--- config.mk ---
export PLATFORM = asap7
export DESIGN_NAME = hls_deadlock_watchdog
export DESIGN_NICKNAME = d
export VERILOG_FILES = /design/src/rtl/hls_deadlock_watchdog.sv
export SDC_FILE = /design/constraint.sdc
export NUM_CORES = 1
export LEC_CHECK = 0
export BUFFER_PORTS_ARGS = -buffer_cell BUFx4_ASAP7_75t_R
export CORE_MARGIN = 1.5
export CORE_UTILIZATION = 35
export CORNER = BC
export DETAILED_ROUTE_END_ITERATION = 10
export PLACE_DENSITY = 0.68
export SYNTH_ARGS = -nofsm -noshare
export SYNTH_HDL_FRONTEND = slang
export SYNTH_SLANG_ARGS = --single-unit
--- constraint.sdc ---
# times in ps, capacitances in fF
create_clock -name clock -period 360 [get_ports clock]
set_input_delay 54 -clock clock [delete_from_list [all_inputs] [get_ports clock]]
set_output_delay 54 -clock clock [all_outputs]
set_load 0.5 [all_outputs]
--- src/rtl/hls_deadlock_watchdog.sv ---
// rtl/hls_deadlock_watchdog.sv - persistence filter, sticky flag and snapshot report on the HLS monitor block output
module hls_deadlock_watchdog #(
    parameter int N_SIG     = 7,
    parameter int THRESHOLD = 1024,
    parameter int CNT_W     = 16,
    parameter int EVT_W     = 8
) (
    input  logic             clock,
    input  logic             reset_n,
    input  logic             block,
    input  logic [N_SIG-1:0] axis_block_sigs,
    input  logic [N_SIG-1:0] inst_idle_sigs,
    input  logic             clear,
    output logic             deadlock,
    output logic             deadlock_pulse,
    output logic [CNT_W-1:0] stall_cycles,
    output logic [EVT_W-1:0] deadlock_count,
    output logic             report_valid,
    input  logic             report_ready,
    output logic [N_SIG-1:0] report_axis,
    output logic [N_SIG-1:0] report_idle
);

    typedef enum logic [1:0] {
        IDLE     = 2'd0,
        SUSPECT  = 2'd1,
        DEADLOCK = 2'd2
    } state_t;

    localparam logic [CNT_W-1:0] THRESH  = CNT_W'(THRESHOLD);
    localparam logic [CNT_W-1:0] CNT_ONE = CNT_W'(1);
    localparam logic [CNT_W-1:0] CNT_MAX = {CNT_W{1'b1}};
    localparam logic [EVT_W-1:0] EVT_ONE = EVT_W'(1);
    localparam logic [EVT_W-1:0] EVT_MAX = {EVT_W{1'b1}};

    state_t           state, state_n;
    logic [CNT_W-1:0] stall_n;
    logic [EVT_W-1:0] count_n;
    logic [N_SIG-1:0] axis_n, idle_n;
    logic             deadlock_n, pulse_n, rv_n, declare;

    always_ff @(posedge clock or negedge reset_n) begin
        if (!reset_n) begin
            state          <= IDLE;
            deadlock       <= 1'b0;
            deadlock_pulse <= 1'b0;
            stall_cycles   <= '0;
            deadlock_count <= '0;
            report_valid   <= 1'b0;
            report_axis    <= '0;
            report_idle    <= '0;
        end else begin
            state          <= state_n;
            deadlock       <= deadlock_n;
            deadlock_pulse <= pulse_n;
            stall_cycles   <= stall_n;
            deadlock_count <= count_n;
            report_valid   <= rv_n;
            report_axis    <= axis_n;
            report_idle    <= idle_n;
        end
    end

    always_comb begin
        state_n    = state;
        stall_n    = stall_cycles;
        deadlock_n = deadlock;
        pulse_n    = 1'b0;
        count_n    = deadlock_count;
        rv_n       = report_valid;
        axis_n     = report_axis;
        idle_n     = report_idle;
        declare    = 1'b0;

        // clear overrides everything, including a declaration on the same edge
        if (clear) begin
            state_n    = IDLE;
            stall_n    = '0;
            deadlock_n = 1'b0;
            rv_n       = 1'b0;
            axis_n     = '0;
            idle_n     = '0;
        end else begin
            if (report_valid && report_ready) begin
                rv_n = 1'b0;
            end

            unique case (state)
                IDLE: begin
                    stall_n = '0;
                    if (block) begin
                        stall_n = CNT_ONE;
                        if (THRESHOLD == 1) begin
                            declare = 1'b1;
                        end else begin
                            state_n = SUSPECT;
                        end
                    end
                end
                SUSPECT: begin
                    if (!block) begin
                        state_n = IDLE;
                        stall_n = '0;
                    end else begin
                        stall_n = stall_cycles + CNT_ONE;
                        if (stall_n == THRESH) begin
                            declare = 1'b1;
                        end
                    end
                end
                DEADLOCK: begin
                    // keep measuring the stall, but a released block only freezes the count
                    if (block && (stall_cycles != CNT_MAX)) begin
                        stall_n = stall_cycles + CNT_ONE;
                    end
                end
                default: begin
                    state_n = IDLE;
                end
            endcase

            if (declare) begin
                state_n    = DEADLOCK;
                deadlock_n = 1'b1;
                pulse_n    = 1'b1;
                rv_n       = 1'b1;
                axis_n     = axis_block_sigs;
                idle_n     = inst_idle_sigs;
                if (deadlock_count != EVT_MAX) begin
                    count_n = deadlock_count + EVT_ONE;
                end
            end
        end
    end

endmodule

### Word-level counts from Yosys, hierarchy flattened

Cells that the tools add are included.

| word-level totals | value |
|---|---|
| register bits | 43 |
| latch bits | 0 |
| bits in writable memories | 0 |
| ROM bits | 0 |
| bits of input ports | 19 |
| output and inout bits | 41 |
| word-level logic and storage cells | 54 |
| memories kept | 0 |

| operators by class | value |
|---|---|
| add/sub/neg operators | 2 |
| $mul | 0 |
| divide/modulo/power cells | 0 |
| order comparisons | 0 |
| equal/unequal tests | 9 |
| shift operators | 0 |
| mux-type cells | 25 |
| bitwise logic cells | 1 |
| reductions and logical operators | 9 |

Operator list:

| cell | number |
|---|---|
| 2-to-1 mux 16 bit | 3 |
| case mux 16 bit (3 select lines) | 1 |
| 2-to-1 mux 7 bit | 4 |
| adder 16 x 1 -> 16 bit (second input constant) | 1 |
| == test 16 x 11 -> 1 bit (second input constant) | 1 |
| != test 16 bit (second input constant) | 1 |
| 2-to-1 mux 1 bit | 12 |
| adder 8 x 1 -> 8 bit (second input constant) | 1 |
| 2-to-1 mux 2 bit | 4 |
| != test 4 bit (second input constant) | 2 |
| != test 8 bit (second input constant) | 1 |
| != test 3 bit (second input constant) | 2 |
| case mux 2 bit (3 select lines) | 1 |
| AND reduction 3 bit | 2 |
| nonzero test 4 bit | 1 |
| nonzero test 3 bit | 1 |
| == test 2 x 1 -> 1 bit (second input constant) | 1 |
| == test 2 bit (second input constant) | 1 |
| logical AND 1 bit | 2 |
| zero test 2 bit | 1 |
| AND reduction 2 bit | 1 |
| nonzero test 2 bit | 1 |
| NOT 1 bit | 1 |

### Longest topological paths before layout

| depth | value |
|---|---|
| word-level depth | 8 |
| depth in mapped cells | 9 |
| gate-level depth less buffers | 6 |

### Worst setup path before layout

OpenSTA, ideal clock, no wires.

| timing | value |
|---|---|
| kind | reg-to-reg |
| from | register stall_cycles[3] |
| to | register deadlock_count[2] |
| library setup time | 14.7 ps |
| arrival time | 256.4 ps |
| required time | 345.3 ps |
| setup slack | 88.9 ps |
| stages on the path, launching flop included | 9 |
| period minus slack after synthesis | 271.1 ps |
| cell sequence | DFFASRHQNx1 > OR5x1 > BUFx6f > OR3x1 > BUFx6f > OR5x1 > AO21x2 > OR5x1 > XNOR2x2 |

| between the ends | value |
|---|---|
| longest elaborated chain between the ends | 7 |

Ends and longest elaborated chain:

| what | RTL line | text |
|---|---|---|
| start: declaration | 16 | `output logic [CNT_W-1:0] stall_cycles,` |
| start signal: assignment | 56 | `stall_cycles <= stall_n;` |
| adder 16 x 1 -> 16 bit | 105 | `stall_n = stall_cycles + CNT_ONE;` |
| == test 16 x 11 -> 1 bit | 106 | `if (stall_n == THRESH) begin` |
| 2-to-1 mux 1 bit | 106 |  |
| 2-to-1 mux 1 bit | 101 | `if (!block) begin` |
| 2-to-1 mux 1 bit | 88 | `unique case (state)` |
| 2-to-1 mux 1 bit | 76 | `if (clear) begin` |
| AND reduction 3 bit (no source line) | -- |  |
| end signal: assignment | 57 | `deadlock_count <= count_n;` |
| end: declaration | 17 | `output logic [EVT_W-1:0] deadlock_count,` |

Every way passes these cells. The select of a mux whose other input is x is not followed.
A chain may end at the register's enable or synchronous reset.

### Worst setup path after layout

Ends and elaborated chain as after synthesis.

==> PnR_summary.wiki <==
{| class="wikitable"
! Metric !! Value
|-
| Die boundary height || approximately 13 microns
|-
| CTS root buf || BUFx2_ASAP7_75t_R
|-
| Setup slack of the critical path after layout || between 50 and 60 ps
|-
| Shortest clock period the worst path allows after layout || just over 300 ps
|-
| Post-Place Worst Slack || approximately 66 ps
|-
| Post-route setup TNS || 0 ps
|-
| Leakage power of the design || roughly 24 nW
|-
| Critical path startpoint category || register
|-
| Total power per unit cell area || about 5600 nW/um^2
|-
| Global-route wire length before repair || ~1200 microns
|-
| DRC Markers || 0
|-
| Iteration-0 DRC Markers || 19
|-
| Asr flop ratio synth || 1.000
|-
| Dominant register cell in the synthesized netlist || DFFASRHQNx1_ASAP7_75t_R
|-
| Most Frequent Cell on Critical Path || OR5x1_ASAP7_75t_R
|-
| Total of buffers placed on input and output ports || slightly below 60
|-
| Worst setup path category || reg2reg
|-
| Die width || between 10 and 15 microns
|-
| Top cell type's share of synthesized area || 0.4631
|-
| Category of the worst setup path capture point || register
|-
| Insertion delay to the later sink of the worst-skew pair || around 40 ps
|-
| DR vias/cell || 6.100
|-
| Maximum fanout encountered on the critical timing path || 25
|-
| Total Routed Length || between 700 and 800 microns
|-
| I/O pin total || 60
|-
| Clock transition time at the flip-flop clock pins of the worst setup and hold paths || slightly above 30 ps
|-
| Worst supply voltage drop on vdd || 2074 uV
|-
| Type of the most critical hold path || in2async
|-
| Layout area overhead || 28.25%
|-
| Arrival time of data at the critical path endpoint || 330 ps
|-
| PnR Total Power || about 0.00025 W
|-
| Core area || approximately 100 sq um
|-
| CTS Buf Count || 5
|-
| Largest net degree at the start of global routing || 44
|-
| Result of the run || completed
|-
| Largest cells by area after synthesis || DFFASRHQNx1_ASAP7_75t_R, AND2x2_ASAP7_75t_R, INVx1_ASAP7_75t_R
|-
| Avg Synthesized Cell Area || roughly 0.14 sq um
|-
| Inst Count DP || between 400 and 500
|-
| Detailed placement HPWL || 561.8 microns
|-
| Largest incremental delay on the critical path || around 56 ps
|-
| Start point of the critical path || stall_cycles[3]
|-
| Overflow left after global routing || 0
|-
| Count of antenna diodes in the layout || 0
|-
| Routability Congestion || between 0.5 and 0.6
|-
| Share of layout cells above drive strength 1 || 0.3652
|-
| Cells along the critical path || OR5x1 -> OR3x1 -> OR5x1 -> AO21x2 -> OR5x1 -> XNOR2x2
|-
| Final count of pins violating max slew || 0
|-
| Finished Layout Cells || ~430
|-
| TritonCTS clock tree || built
|-
| Synth Register Bits || 43
|-
| Crit-path slowest cell || DFFASRHQNx1_ASAP7_75t_R
|-
| Number of standard-cell rows in the floorplan || 36
|-
| CTS H-tree depth || 2
|-
| Post-route clock period utilization || 0.8398
|-
| Clk_skew || ~4.3 ps
|-
| Routed WL per cell || about 1.8 microns
|-
| Max-Slew Margin vs Limit || 0.6992
|-
| Worst flop-to-flop path startpoint || stall_cycles[3]
|-
| MaxCap Viol Count || 0
|-
| Cell type with the highest aggregate area in the netlist || DFFASRHQNx1_ASAP7_75t_R
|-
| WHS || ~16 ps
|-
| Count of different cell masters after synthesis || 28
|-
| Required arrival time at the worst endpoint || roughly 390 ps
|-
| Sequential fraction of the synthesis area || 0.4631
|-
| Area of the mapped netlist || roughly 35 sq um
|-
| Actual transition at the worst max-transition pin || between 90 and 100 ps
|-
| Cells resized by post-CTS repair || 0
|-
| Vias in the first global route || around 2,500
|-
| Fmax || ~3300 MHz
|-
| Number of optimization iterations in the first detailed-route pass || 2
|-
| Sink count of the clock tree || 43
|-
| Detail Route Antenna Nets || 0
|-
| Via total after detailed routing || 2,611
|-
| Cell count after synthesis || 256
|-
| Combined global-route utilization of all metal layers || 0.05506
|-
| Final Hold Fails || 0
|-
| Number of buffers on the longest clock path || 2
|-
| Count of endpoints failing setup in the final report || 0
|-
| Layout Nets || 374
|-
| RSZ-0062 raised after global routing || no
|-
| Number of fill cells in the layout || between 500 and 600
|-
| Starting utilization of the core area || 0.3625
|-
| Floorplan die area || about 170 sq um
|-
| Synth warn || 1
|-
| Hold bufs inserted after CTS || 0
|-
| Post-CTS setup buffer count || 0
|}
## metal layers
| layer | up-vias | share of wire | GRT usage | wire length, microns |
|---|---|---|---|---|
| M1 | 1005 | - | - | - |
| M2 | 1424 | 0.42 | 0.1308 | 316 |
| M3 | 152 | 0.46 | 0.1043 | 341 |
| M4 | 30 | 0.093 | 0.02072 | 70 |
| M5 | 0 | 0.027 | 0.01372 | 20 |
| M6 | 0 | 0 | 0 | 0 |
| M7 | - | 0 | 0 | 0 |
## report_power, final
part | total (W) | leakage, nW | switching [W] | internal (W)
combinational | 0.0000309 | 19.0 | 0.0000169 | 0.0000140
clock | 0.000112 | 0.647 | 0.0000599 | 0.0000518
sequential | 0.000110 | 4.45 | 0.00000233 | 0.000108
total | 0.000253 | 24.1 | 0.0000791 | 0.000174
## layout make-up
class	count	area [sq um]	area share
multi-input combinational	157	15.94	0.3530
tie	43	1.881	0.04167
clock inverter	1	0.07290	0.001615
inverter	45	1.968	0.04360
sequential	43	16.30	0.3611
tap	72	2.100	0.04651
timing repair buffer	60	6.109	0.1353
clock buffer	7	0.7727	0.01712
## cells in the mapped netlist (all sizes together) (4+ instances only)
master and count:
AND2 28, AND4 7, AO21 19, AOI21 8, BUF 10, DFFASRHQN 43, INV 45, NAND2 4
NOR2 10, OA21 18, OAI21 4, OR2 6, OR3 20, OR4 7, OR5 6, XNOR2 8
## worst max-delay path, delay by kind of cell, from the launching register on
kind,cells,cell delay [ps]
xor+xnor,1,22
simple gates,4,163
compound gates,1,40
flops,1,56
## path summary, 6_finish.rpt
| check | end | slack, ps | cells after the start |
|---|---|---|---|
| worst max-delay path | deadlock_count[2] | 58 | 6 |
| worst min register to register | state[0] | 42 | 1 |
| worst min-delay path | report_axis[4] | 16 | 1 |
| worst max register to register | deadlock_count[2] | 58 | 6 |
| max in group asynchronous | stall_cycles[6] | 312 | 1 |
| min in group clock | state[1] | 29 | 2 |
## cell families (layout without fill, tap and decap cells)
logic type | after synthesis | after routing | synth area share
AOI/OAI and AO/OA | 55 | 55 | 0.1649
other | 1 | 43 | 0.001243
xor gates and xnor gates | 8 | 8 | 0.03687
and+or+nand+nor | 94 | 94 | 0.2510
DFF | 43 | 43 | 0.4631
buffers and inverters | 55 | 113 | 0.08285
## state kept, by name (all words and copies together), names as in the netlist
signal          cells
deadlock_count      8
report_valid        1
stall_cycles       16
report_axis         7
report_idle         7
deadlock_pulse      1
state               2
deadlock            1
## per-stage QoR
stage,cell area [sq um],util
after floorplan,37.03,-
after global placement,44.29,0.4562
after detailed placement,44.29,0.4562
after CTS,45.14,0.4649
after global routing,45.14,0.4649
final,45.14,0.4649
## cells in the final DEF, fill, tap and decap left out
master / netlist / layout
OR4x1_ASAP7_75t_R: 7 / 7
OA21x2_ASAP7_75t_R: 18 / 18
OAI22x1_ASAP7_75t_R: 2 / 2
AND3x1_ASAP7_75t_R: 1 / 1
AO21x2_ASAP7_75t_R: 1 / 1
OR5x1_ASAP7_75t_R: 6 / 6
BUFx4_ASAP7_75t_R: 0 / 59
INVx3_ASAP7_75t_R: 0 / 1
XNOR2x2_ASAP7_75t_R: 7 / 7
OA31x2_ASAP7_75t_R: 1 / 1
NOR3x1_ASAP7_75t_R: 2 / 2
AO221x1_ASAP7_75t_R: 1 / 1
AND4x1_ASAP7_75t_R: 7 / 7
OAI21x1_ASAP7_75t_R: 4 / 4
AND2x2_ASAP7_75t_R: 28 / 28
OR3x1_ASAP7_75t_R: 20 / 20
BUFx2_ASAP7_75t_R: 7 / 5
BUFx3_ASAP7_75t_R: 0 / 1
NAND2x1_ASAP7_75t_R: 4 / 4
OA211x2_ASAP7_75t_R: 1 / 1
XNOR2x1_ASAP7_75t_R: 1 / 1
INVx1_ASAP7_75t_R: 45 / 45
BUFx12_ASAP7_75t_R: 0 / 1
NOR2x1_ASAP7_75t_R: 10 / 10
BUFx8_ASAP7_75t_R: 0 / 1
OR2x2_ASAP7_75t_R: 6 / 6
AO21x1_ASAP7_75t_R: 18 / 18
AOI21x1_ASAP7_75t_R: 8 / 8
AND5x1_ASAP7_75t_R: 3 / 3
DFFASRHQNx1_ASAP7_75t_R: 43 / 43
TIEHIx1_ASAP7_75t_R: 1 / 43
AO32x1_ASAP7_75t_R: 1 / 1
(Power assumes the default switching activity.)
